File: src/rtl/mips_pkg.sv
// Shared encodings for the MEM stage: access sizes, access FSM states, lane helpers.
package mips_pkg;

  localparam logic [1:0] SZ_BYTE = 2'b00;
  localparam logic [1:0] SZ_HALF = 2'b01;
  localparam logic [1:0] SZ_WORD = 2'b10;

  typedef enum logic [1:0] {
    IDLE = 2'd0,
    BUSY = 2'd1,
    DONE = 2'd2
  } state_t;

  // The reserved size code 2'b11 falls into the default arms and behaves as a word.
  function automatic logic is_aligned(input logic [1:0] size, input logic [1:0] lo);
    case (size)
      SZ_BYTE: return 1'b1;
      SZ_HALF: return ~lo[0];
      default: return (lo == 2'b00);
    endcase
  endfunction

  function automatic logic [3:0] byte_en(input logic [1:0] size, input logic [1:0] lo);
    case (size)
      SZ_BYTE: return 4'b0001 << lo;
      SZ_HALF: return 4'b0011 << lo;
      default: return 4'b1111;
    endcase
  endfunction

  function automatic logic [31:0] lane_data(input logic [1:0] size, input logic [31:0] wdata);
    case (size)
      SZ_BYTE: return {4{wdata[7:0]}};
      SZ_HALF: return {2{wdata[15:0]}};
      default: return wdata;
    endcase
  endfunction

endpackage

File: src/rtl/load_align.sv
// Load formatter: picks the addressed byte/half of a bus word and zero/sign-extends it.
// Latency: combinational. Backpressure: none.
module load_align
  import mips_pkg::*;
(
  input  logic [31:0] i_rdata,
  input  logic [1:0]  i_addr,
  input  logic [1:0]  i_size,
  input  logic        i_unsigned,
  output logic [31:0] o_data
);

  logic [7:0]  w_byte;
  logic [15:0] w_half;

  always_comb begin
    w_byte = i_rdata[{i_addr, 3'b000} +: 8];
    w_half = i_addr[1] ? i_rdata[31:16] : i_rdata[15:0];
    case (i_size)
      SZ_BYTE: o_data = {{24{w_byte[7] & ~i_unsigned}}, w_byte};
      SZ_HALF: o_data = {{16{w_half[15] & ~i_unsigned}}, w_half};
      default: o_data = i_rdata;
    endcase
  end

endmodule

File: src/rtl/mem_access.sv
// MEM stage bus master: one load/store per request on a word bus; MEM_TIMEOUT_EN adds a bus watchdog.
// Latency: 3 cycles minimum (IDLE, BUSY, DONE). Backpressure: mem_stall held until ack (or timeout).
module mem_access
  import mips_pkg::*;
#(
  parameter int TIMEOUT_CYCLES = 16
) (
  input  logic        clk,
  input  logic        rst_n,
  input  logic        MEM_memread,
  input  logic        MEM_memwrite,
  input  logic [1:0]  MEM_size,
  input  logic        MEM_unsigned,
  input  logic [31:0] MEM_addr,
  input  logic [31:0] MEM_wdata,
  output logic [31:0] MEM_rdata,
  output logic        mem_stall,
  output logic        MEM_misalign,
  output logic        MEM_buserr,
  output logic        dmem_req,
  output logic        dmem_we,
  output logic [3:0]  dmem_be,
  output logic [31:0] dmem_addr,
  output logic [31:0] dmem_wdata,
  input  logic        dmem_ack,
  input  logic [31:0] dmem_rdata
);

  if (TIMEOUT_CYCLES < 1) begin : g_bad_timeout
    $error("TIMEOUT_CYCLES must be at least 1");
  end

  state_t      r_state;
  state_t      w_state_nxt;
  logic        w_op;
  logic        w_aligned;
  logic        w_start;
  logic        w_ack;
  logic        w_finish;
  logic [1:0]  r_lane;
  logic [1:0]  r_size;
  logic        r_unsigned;
  logic [31:0] w_load_data;

  assign w_op      = MEM_memread | MEM_memwrite;
  assign w_aligned = is_aligned(MEM_size, MEM_addr[1:0]);
  assign w_start   = (r_state == IDLE) & w_op & w_aligned;
  assign w_ack     = (r_state == BUSY) & dmem_ack;

  always_comb begin
    w_state_nxt  = r_state;
    mem_stall    = 1'b0;
    MEM_misalign = 1'b0;
    case (r_state)
      IDLE: begin
        MEM_misalign = w_op & ~w_aligned;
        if (w_start) begin
          mem_stall   = 1'b1;
          w_state_nxt = BUSY;
        end
      end
      BUSY: begin
        mem_stall = 1'b1;
        if (w_finish) w_state_nxt = DONE;
      end
      DONE:    w_state_nxt = IDLE;
      default: w_state_nxt = IDLE;
    endcase
  end

  always_ff @(posedge clk or negedge rst_n) begin
    if (!rst_n) r_state <= IDLE;
    else        r_state <= w_state_nxt;
  end

  // Size/sign/lane are captured at issue because inputs may change while BUSY.
  always_ff @(posedge clk or negedge rst_n) begin
    if (!rst_n) begin
      dmem_req   <= 1'b0;
      dmem_we    <= 1'b0;
      dmem_be    <= 4'b0000;
      dmem_addr  <= 32'h0;
      dmem_wdata <= 32'h0;
      MEM_rdata  <= 32'h0;
      r_lane     <= 2'b00;
      r_size     <= 2'b00;
      r_unsigned <= 1'b0;
    end else if (w_start) begin
      dmem_req   <= 1'b1;
      dmem_we    <= MEM_memwrite;
      dmem_be    <= byte_en(MEM_size, MEM_addr[1:0]);
      dmem_addr  <= {MEM_addr[31:2], 2'b00};
      dmem_wdata <= lane_data(MEM_size, MEM_wdata);
      r_lane     <= MEM_addr[1:0];
      r_size     <= MEM_size;
      r_unsigned <= MEM_unsigned;
    end else if (w_finish) begin
      dmem_req   <= 1'b0;
      dmem_we    <= 1'b0;
      dmem_be    <= 4'b0000;
      dmem_addr  <= 32'h0;
      dmem_wdata <= 32'h0;
      if (w_ack && !dmem_we) MEM_rdata <= w_load_data;
    end
  end

  load_align u_load_align (
    .i_rdata   (dmem_rdata),
    .i_addr    (r_lane),
    .i_size    (r_size),
    .i_unsigned(r_unsigned),
    .o_data    (w_load_data)
  );

`ifdef MEM_TIMEOUT_EN
  localparam int WDOG_W = $clog2(TIMEOUT_CYCLES + 1);

  logic [WDOG_W-1:0] r_wdog;
  logic              r_buserr;
  logic              w_tmo;

  // An ack in the final watchdog cycle still completes normally.
  assign w_tmo = (r_state == BUSY) & ~dmem_ack & (r_wdog == WDOG_W'(TIMEOUT_CYCLES - 1));

  always_ff @(posedge clk or negedge rst_n) begin
    if (!rst_n) begin
      r_wdog   <= '0;
      r_buserr <= 1'b0;
    end else begin
      r_buserr <= w_tmo;
      if ((r_state == BUSY) && !w_finish) r_wdog <= r_wdog + WDOG_W'(1);
      else                                r_wdog <= '0;
    end
  end

  assign MEM_buserr = r_buserr;
  assign w_finish   = w_ack | w_tmo;
`else
  assign MEM_buserr = 1'b0;
  assign w_finish   = w_ack;
`endif

endmodule

File: config.mk
export PLATFORM = asap7
export DESIGN_NAME = mem_access
export DESIGN_NICKNAME = d
export VERILOG_FILES = /design/src/rtl/mips_pkg.sv /design/src/rtl/load_align.sv /design/src/rtl/mem_access.sv
export SDC_FILE = /design/constraint.sdc
export NUM_CORES = 1
export LEC_CHECK = 0
export BUFFER_PORTS_ARGS = -buffer_cell BUFx4_ASAP7_75t_R
export CORE_ASPECT_RATIO = 1.5
export CORE_MARGIN = 1.5
export CORE_UTILIZATION = 53
export CORNER = BC
export DETAILED_ROUTE_END_ITERATION = 16
export MAX_ROUTING_LAYER = M5
export PLACE_DENSITY = 0.94
export SYNTH_ARGS = -nofsm -noshare
export SYNTH_HDL_FRONTEND = slang
export SYNTH_SLANG_ARGS = --single-unit
File: constraint.sdc
# times in ps, capacitances in fF
create_clock -name clk -period 270 [get_ports clk]
set_clock_uncertainty 10 [all_clocks]
set_input_delay 54 -clock clk [delete_from_list [all_inputs] [get_ports clk]]
set_output_delay 54 -clock clk [all_outputs]
set_load 1 [all_outputs]
==> impl_metrics.yaml, run 1 <==
clock_network:
  cts_resized: 0
  cts-htree-levels: 3
  cts_sinks: 107
  cts_tree: "built"
  clock_latency_ps: 51
  cts_buffer_depth: 2
  numCtsBuffers: 9
  clk_pin_slew_ps: 27
  cts-root-buf: "BUFx4"
die:
  core_um2: 153
  start_util: 0.537
  die_x_um: 13.2
  rows: 56
  die_area_um2: 241
  die_h_um: 18.3
  io_pins: 209
power:
  internal-power_mw: 1.84
  p_total_mw: 2.81
  clkPwrFrac: 0.121
  pwr-share-seq: 0.354
  cellPowerDensity_nw_per_um2: 25300
  p_sw_mw: 0.970
  pwr-share-comb: 0.525
  ir_worst_vdd_mv: 8.73
  leakage_nw: 54.1
  p_sw_frac: 0.345
setup_path:
  crit_start: "r_state[0]"
  path_max_fanout: 5
  worst-r2r-cell-count: 6
  crit_arrival_ps: 197
  critPathLaunchType: "flop"
  r2r_start: "r_state[0]"
  cp_data_required_time_ps: 206
  r2r_end: "dmem_wdata[27]"
  cp-end-kind: "output pin"
  crit_type: "flop to output pin"
  r2r_slack_ps: 42
place:
  gp_congestion: 0.573
  numPortBuffers: 205
  dp_hpwl_mm: 1.71
  postPlaceCellArea_um2: 109
  place_ws_ps: 33.5
detailed_routing:
  drt_iter0_drc: 205
  antenna_left: 0
  via_per_inst: 6.74
  vias: 6837
  drt-wirelength-per-cell_um: 2.11
  drt_first_pass_iters: 4
  wirelength_mm: 2.14
  remaining_drc_errors: 0
min_path:
  min_path_type: "input port to asynchronous set/reset pin"
timing:
  setup_slack_ps: 9.35
  maxSlewHeadroom: 0.638
  finalMaxSlewViolations: 0
  tns_ps: 0
  fin_crit_sh: 0.965
  whs_ps: 4.44
  hold_violations: 0
  tightest_slew_ps: 116
  rsz0062_at_grt: "no"
  min_period_ps: 261
  setup_viol: 0
  max_freq_mhz: 3840
final_layout:
  final_area_um2: 111
  final_nets: 1001
  drive_gt1_frac: 0.340
  area_delta_synth_final_pct: 35.2
  diodes: 0
global_routing:
  overflow: 0
  track_usage: 0.139
  grt_pass1_vias: 6428
  grt_pass1_wl_mm: 3.34
  grt_max_degree: 62
synth:
  async_reset_ff_frac: 1.00
  synth_area_um2: 82.4
  syn_area_per_cell_um2: 0.137
  ys.flop_type: "DFFASRHQNx1"
  synth_seq_cells: 107
  synthDistinctLibCells: 31
  yosys_warnings: 1
  ys_seq_area_frac: 0.492
  synthCells: 600
outcome:
  outcome: "finished, final reports clean"
run:
  drv_cap: 0
[timing repair]
item / 4_1_cts / 5_1_grt
endpoints found under the setup margin: 0 / 1
hold endpoints to repair: 4 / 0
setup buffers: 0 / 2
hold buffers: 1 / 0
[stage by stage]
step / utilization / instances
2_1_floorplan: - / 708
3_3_place_gp: 0.711 / 995
3_5_place_dp: 0.711 / 995
4_1_cts: 0.724 / 1012
5_1_grt: 0.725 / 1014
6_report: 0.725 / 1014
[flip-flops by register name (all words and copies together), names as in the netlist]
| register | count |
|---|---|
| r_unsigned | 1 |
| dmem_addr | 30 |
| dmem_we | 1 |
| dmem_wdata | 32 |
| dmem_be | 4 |
| r_state | 2 |
| MEM_rdata | 32 |
| r_size | 2 |
| dmem_req | 1 |
| r_lane | 2 |
[kinds of logic (layout without fill, tap and decap cells)]
kind of cell | after synthesis | in the layout | synth area share
AO/OA/AOI/OAI | 176 | 176 | 0.241
buffers and inverters | 174 | 368 | 0.112
AND/OR/NAND/NOR | 139 | 139 | 0.149
flip-flops | 107 | 107 | 0.492
other | 2 | 110 | 0.00106
XOR/XNOR | 2 | 2 | 0.00389
[worst max-delay path, stage by stage (launching register included)]
cell         delay, ps
DFFASRHQNx1         54
OA211x2             39
OA21x2              17
AO21x1              16
BUFx4               19
[power by group through the flow]
stage	Sequential, mW	Clock [mW]	Combinational (mW)
detailed placement	1.02	0	1.47
finish	0.997	0.341	1.48
global placement	1.01	0	1.46
CTS	0.997	0.341	1.48
global route	1.01	0.360	1.54
floorplan	0.992	0	0.924
[cell type report]
| class | instances | area (um^2) |
|---|---|---|
| flip-flops and latches | 107 | 40.6 |
| tie cells | 110 | 4.81 |
| inverters | 128 | 5.61 |
| repair buffers | 224 | 22.7 |
| fillers | 750 | 42.2 |
| clock buffers | 11 | 1.22 |
| well taps | 112 | 3.27 |
| clock inverters | 5 | 0.729 |
| multi-input cells | 317 | 32.5 |
[synth_stat cells (9+ instances only)]
cell type	count	area (um^2)
AND2x2	31	2.71
AOI22x1	9	1.31
OA21x2	11	1.12
DFFASRHQNx1	107	40.6
AO32x1	10	1.17
AND3x1	79	6.91
AO222x2	9	1.57
OAI21x1	10	1.17
AO221x1	23	3.35
NAND2x1	18	1.57
AO21x1	89	7.79
BUFx3	15	1.31
BUFx2	30	2.19
INVx1	127	5.55
[routing by layer]
layer	vias up	wire (um)	track usage
M4	129	229	0.0328
M1	2508	-	-
M2	3627	638	0.204
M3	573	1090	0.226
M5	0	180	0.0584
M6	0	0	-
M7	-	0	-
[worst max-delay path by stage]
stage	end	slack, ps	depth (start not counted)
after global routing	mem_stall	3	4
after global placement	dmem_be[2]	33	6
final	mem_stall	9	4
after detailed placement	dmem_be[2]	34	6
after floorplan	mem_stall	40	6
after CTS	mem_stall	2	4
[cells in the final DEF, fill, tap and decap left out, types with 2 or more instances in the layout]
cell type and n:
BUFx4 214, INVx1 127, DFFASRHQNx1 107, TIEHIx1 107, AO21x1 89, AND3x1 79
AND2x2 31, AO221x1 23, NAND2x1 18, BUFx3 16, OA21x2 11, OAI21x1 10
AO32x1 10, AOI22x1 9, AO222x2 9, OA222x2 7, NOR2x1 4, OA211x2 3
OR3x1 3, TIELOx1 3, AND4x1 2, XOR2x2 2, INVx5 2, INVx4 2
BUFx2 2, BUFx6f 2
Note: power is estimated with default switching activity, not from simulation.
==> run 2: changes to the inputs <==
==> constraint.sdc (replaced) <==
# times in ps, capacitances in fF
create_clock -name clk -period 270 [get_ports clk]
set_clock_uncertainty 10 [all_clocks]
set_input_delay 27 -clock clk [delete_from_list [all_inputs] [get_ports clk]]
set_output_delay 27 -clock clk [all_outputs]
set_load 1 [all_outputs]
==> run 2 against run 1 <==
Compared with the run above: global-route usage increased by 1.8 points; design area increased by 10%; critical path depth unchanged; core utilization increased by 7.4 points; clock-buffer cell count decreased by 2; routed wire length increased by 14%; first-iteration DRC count increased by 37%; hold slack got worse by 1.7 ps; register-to-register slack improved by 7 ps; cell count increased by 14%; flip-flop and latch count unchanged; critical path type unchanged; critical endpoint unchanged; largest cell class unchanged; largest power group unchanged.
==> impl_metrics.yaml, run 2 (same netlist as run 1, synthesis figures left out) <==
timing:
  rsz0062_at_grt: "no"
  max_freq_mhz: 3890
  tightest_slew_ps: 171
  maxSlewHeadroom: 0.465
  tns_ps: 0
  setup_viol: 0
  finalMaxSlewViolations: 0
  min_period_ps: 257
  hold_violations: 0
  fin_crit_sh: 0.952
run:
  drv_cap: 0
final_layout:
  drive_gt1_frac: 0.433
  fillers: 625
  final_nets: 1148
  final_area_um2: 123
  mostFrequentLayoutCells: "BUFx4 (214), BUFx2 (152), INVx1 (127)"
  mostFrequentLayoutCell: "BUFx4"
  top_regs: "MEM_rdata x32, dmem_wdata x32, dmem_addr x30"
  area_delta_synth_final_pct: 48.9
  diodes: 0
outcome:
  outcome: "finished, final reports clean"
place:
  numPortBuffers: 205
  gp_congestion: 0.586
  postPlaceCellArea_um2: 109
  dp_hpwl_mm: 1.69
die:
  rows: 56
  io_pins: 209
  die_area_um2: 241
  start_util: 0.537
  die_x_um: 13.2
  core_um2: 153
  die_h_um: 18.3
detailed_routing:
  drt-wirelength-per-cell_um: 2.10
  wirelength_mm: 2.44
  via_per_inst: 6.52
  vias: 7575
  drt_iter0_drc: 281
  antenna_left: 0
  drt_first_pass_iters: 5
  remaining_drc_errors: 0
clock_network:
  numCtsBuffers: 9
  clk_pin_slew_ps: 26
  cts_tree: "built"
  cts-htree-levels: 3
  clock_latency_ps: 50
  cts_sinks: 107
  cts_buffer_depth: 2
  cts-root-buf: "BUFx4"
power:
  leakage_nw: 60.4
  p_total_mw: 2.91
  ir_worst_vdd_mv: 8.75
  cellPowerDensity_nw_per_um2: 23700
global_routing:
  m2_usage: 0.224
  overflow: 0
  grt_pass1_wl_mm: 3.79
  top_usage_layer: "M3"
  grtUsagem3: 0.280
  grt_pass1_vias: 7233
  grt_max_degree: 108
  use_m4: 0.0320
  track_usage: 0.157
setup_path:
  crit_arrival_ps: 220
  critPathLaunchType: "flop"
  cp_data_required_time_ps: 233
  path_max_fanout: 11
  crit_type: "flop to output pin"
  cp-end-kind: "output pin"
min_path:
  min_path_type: "input port to flop"
==> run 2: power by group <==
group	switching, mW	internal, mW	total (mW)
logic	0.688	0.877	1.57
registers	0.113	0.889	1.00
clock network	0.234	0.107	0.341
total	1.03	1.87	2.91
==> run 2: layer usage <==
layer / share of wire / vias to the layer above / routed length, um
M4: 0.11 / 141 / 262
M7: 0 / - / 0
M5: 0.057 / 0 / 139
M3: 0.56 / 673 / 1360
M2: 0.28 / 3957 / 673
M6: 0 / 0 / 0
M1: - / 2804 / -
==> run 2: final timing paths <==
kind | start | to | slack [ps] | cells past startpoint
worst max-delay path | r_state[0] | mem_stall | 13 | 4
worst min-delay path | MEM_addr[1] | dmem_be[1] | 3 | 4
worst max register to register | r_state[0] | dmem_addr[27] | 49 | 5
worst min register to register | MEM_rdata[8] | MEM_rdata[8] | 29 | 1
max in group asynchronous | rst_n | dmem_wdata[5] | 191 | 4
min in group asynchronous | rst_n | MEM_rdata[1] | 10 | 4
==> run 2: layout make-up <==
class	count	area, um^2	area share
clock inverters	7	1.60	0.0131
repair buffers	370	33.3	0.272
flip-flops and latches	107	40.6	0.331
well taps	112	3.27	0.0266
tie cells	110	4.81	0.0392
clock buffers	9	0.919	0.00749
inverters	128	5.61	0.0458
multi-input cells	318	32.6	0.265
==> run 2: through the flow <==
stage / utilization / worst slack [ps] / hold WS, ps / std cells
after global routing: 0.799 / 6.16 / 0.328 / 1161
after CTS: 0.796 / 4.39 / 0.302 / 1155
after global placement: 0.710 / 61.2 / 28.4 / 992
final: 0.799 / 12.9 / 2.75 / 1161
after detailed placement: 0.710 / 57.9 / 28.6 / 992
after floorplan: - / 66.8 / 0.0965 / 708
==> run 2: timing repair <==
item | CTS | global route
setup endpoints to repair | 0 | 1
hold buffers | 147 | 5
endpoints found under the hold margin | 113 | 5
resized for setup | 0 | 0
setup buffers | 0 | 0
==> run 2: worst max-delay path: stages, from the launching register on <==
cell         delay, ps
DFFASRHQNx1         54
OA211x2             44
OA21x2              29
AO21x1              20
BUFx4               19
==> run 3: changes to the inputs <==
--- a/config.mk
+++ b/config.mk
@@ -11,4 +11,5 @@
 export CORE_UTILIZATION = 53
 export CORNER = BC
+export CTS_CLUSTER_SIZE = 28
 export DETAILED_ROUTE_END_ITERATION = 16
 export MAX_ROUTING_LAYER = M5
==> constraint.sdc (replaced) <==
# times in ps, capacitances in fF
create_clock -name clk -period 270 [get_ports clk]
set_clock_uncertainty 10 [all_clocks]
set_input_delay 13.5 -clock clk [delete_from_list [all_inputs] [get_ports clk]]
set_output_delay 13.5 -clock clk [all_outputs]
set_load 1 [all_outputs]
==> run 3 against run 2 <==
Compared with the run above: die area stayed put; routed wire length is 22% higher; flip-flop and latch count stayed put; design area is 5.9% higher; sequential power hardly changed; combinational power is 10% higher; sequential share of layout area is 1.8 points lower; core utilization is 4.7 points higher; maximum frequency is 0.88% higher; hold slack worse by 1.1 ps; non-clock buffer count is 101 higher; global-route usage is 1.1 points higher.
==> impl_metrics.yaml, run 3 (same netlist as run 1, synthesis figures left out) <==
outcome:
  outcome: "finished, final reports clean"
final_layout:
  area_delta_synth_final_pct: 57.7
  post-route-util: 0.846
  top_regs: "MEM_rdata x32, dmem_wdata x32, dmem_addr x30"
  final_cells: 1261
  diodes: 0
  final_nets: 1248
  drive_gt1_frac: 0.482
  fillers: 584
  mostFrequentLayoutCell: "BUFx2"
  mostFrequentLayoutCells: "BUFx2 (252), BUFx4 (214), INVx1 (127)"
  multi_input_area_um2: 32.5
  seqCellArea_um2: 40.6
clock_network:
  clock_latency_ps: 53
  cts-root-buf: "BUFx4"
  cts_buffer_depth: 2
  cts-htree-levels: 3
  cts_resized: 0
  numCtsBuffers: 9
  clk_pin_slew_ps: 28
  cts_setup_buffers: 0
  cts_sinks: 107
  cts_tree: "built"
setup_path:
  critPathBufInv: 1
  cp-end-kind: "output pin"
  critPathTopFamily: "compound AO/OA/AOI/OAI gates"
  cp_data_required_time_ps: 247
  crit_chain: "OA211x2 -> OA21x2 -> AO21x1 -> BUFx4"
  path_max_fanout: 21
  cp_slowest_cell: "DFFASRHQNx1"
  crit_cells: 4
  critPathLaunchType: "flop"
  crit_arrival_ps: 231
  worst-r2r-cell-count: 6
  crit_type: "flop to output pin"
  slowest_delay_ps: 55
die:
  die_area_um2: 241
  rows: 56
  start_util: 0.537
  core_um2: 153
  die_x_um: 13.2
  io_pins: 209
  die_h_um: 18.3
power:
  leakage_nw: 64.8
  cellPowerDensity_nw_per_um2: 23800
  p_total_mw: 3.08
  ir_worst_vdd_mv: 8.74
detailed_routing:
  wirelength_mm: 2.98
  antenna_left: 0
  drt-wirelength-per-cell_um: 2.37
  vias: 8596
  drt_first_pass_iters: 4
  drt_iter0_drc: 281
  via_per_inst: 6.82
  remaining_drc_errors: 0
timing:
  hold_violations: 0
  tns_ps: 0
  setup_slack_ps: 15.2
  rsz0062_at_grt: "no"
  min_period_ps: 255
  fin_crit_sh: 0.944
  finalMaxSlewViolations: 0
  maxSlewHeadroom: 0.441
  max_freq_mhz: 3920
  tightest_slew_ps: 179
  setup_viol: 0
place:
  placed_cells: 993
  dp_hpwl_mm: 1.69
  place_ws_ps: 64.9
  gp_congestion: 0.588
  numPortBuffers: 205
run:
  drv_cap: 0
global_routing:
  grt_max_degree: 53
  overflow: 0
  grt_pass1_wl_mm: 4.01
  grt_pass1_vias: 7672
  track_usage: 0.168
min_path:
  min_path_type: "input port to flop"
  whs_path_depth: 5
[run 3: cell count changes in the layout (fill, tap and decap cells not counted)]
cell | before | now
CKINVDCx5p33 | 2 | 1
BUFx3 | 10 | 12
CKINVDCx10 | 1 | 0
CKINVDCx8 | 0 | 1
OA21x2 | 12 | 11
BUFx6f | 3 | 2
CKINVDCx6p67 | 1 | 2
BUFx2 | 152 | 252
[run 3: worst reg2reg max path: cells and delay by family (launching register included)]
| kind | cells | stage delay (ps) |
|---|---|---|
| AOI/OAI and AO/OA | 3 | 79 |
| DFF | 1 | 55 |
| buffers and inverters | 2 | 43 |
| and+or+nand+nor | 1 | 30 |
[run 3: power breakdown]
group          switching, mW  internal (mW)
clock                  0.239          0.107
sequential             0.121          0.889
combinational          0.751          0.977
[run 3: per-stage QoR]
stage | instance area [um^2] | hold WS (ps)
after floorplan | 87.1 | -13.4
after global placement | 109 | 23.8
after detailed placement | 109 | 24.0
after CTS | 126 | -19.0
after global routing | 130 | 0.362
final | 130 | 1.63
[run 3: area by class of cell]
| type | count | share of cell area |
|---|---|---|
| Sequential cell | 107 | 0.312 |
| Clock inverter | 7 | 0.0123 |
| Clock buffer | 9 | 0.00707 |
| Tap cell | 112 | 0.0251 |
| Tie cell | 110 | 0.0370 |
| Timing Repair Buffer | 471 | 0.313 |
| Multi-Input combinational cell | 317 | 0.250 |
| Inverter | 128 | 0.0432 |
[run 3: final timing paths]
| path | start | to | slack (ps) |
|---|---|---|---|
| min in group asynchronous | rst_n | dmem_addr[19] | 4 |
| max | r_state[0] | mem_stall | 15 |
| max in group asynchronous | rst_n | MEM_rdata[8] | 174 |
| min reg2reg | MEM_rdata[14] | MEM_rdata[14] | 29 |
| min | MEM_wdata[9] | dmem_wdata[9] | 2 |
| max reg2reg | r_state[0] | dmem_wdata[17] | 38 |
[run 3: what timing repair did]
item / CTS / global route
endpoints found under the hold margin: 182 / 32
endpoints found under the setup margin: 0 / 0
hold buffers: 204 / 48
[run 3: per-layer routing]
| metal | up-vias | routed length [um] | global-route usage |
|---|---|---|---|
| M1 | 3002 | - | - |
| M2 | 4439 | 755 | 0.241 |
| M3 | 963 | 1640 | 0.284 |
| M4 | 192 | 370 | 0.0317 |
| M5 | 0 | 222 | 0.0684 |
| M6 | 0 | 0 | - |
| M7 | - | 0 | - |
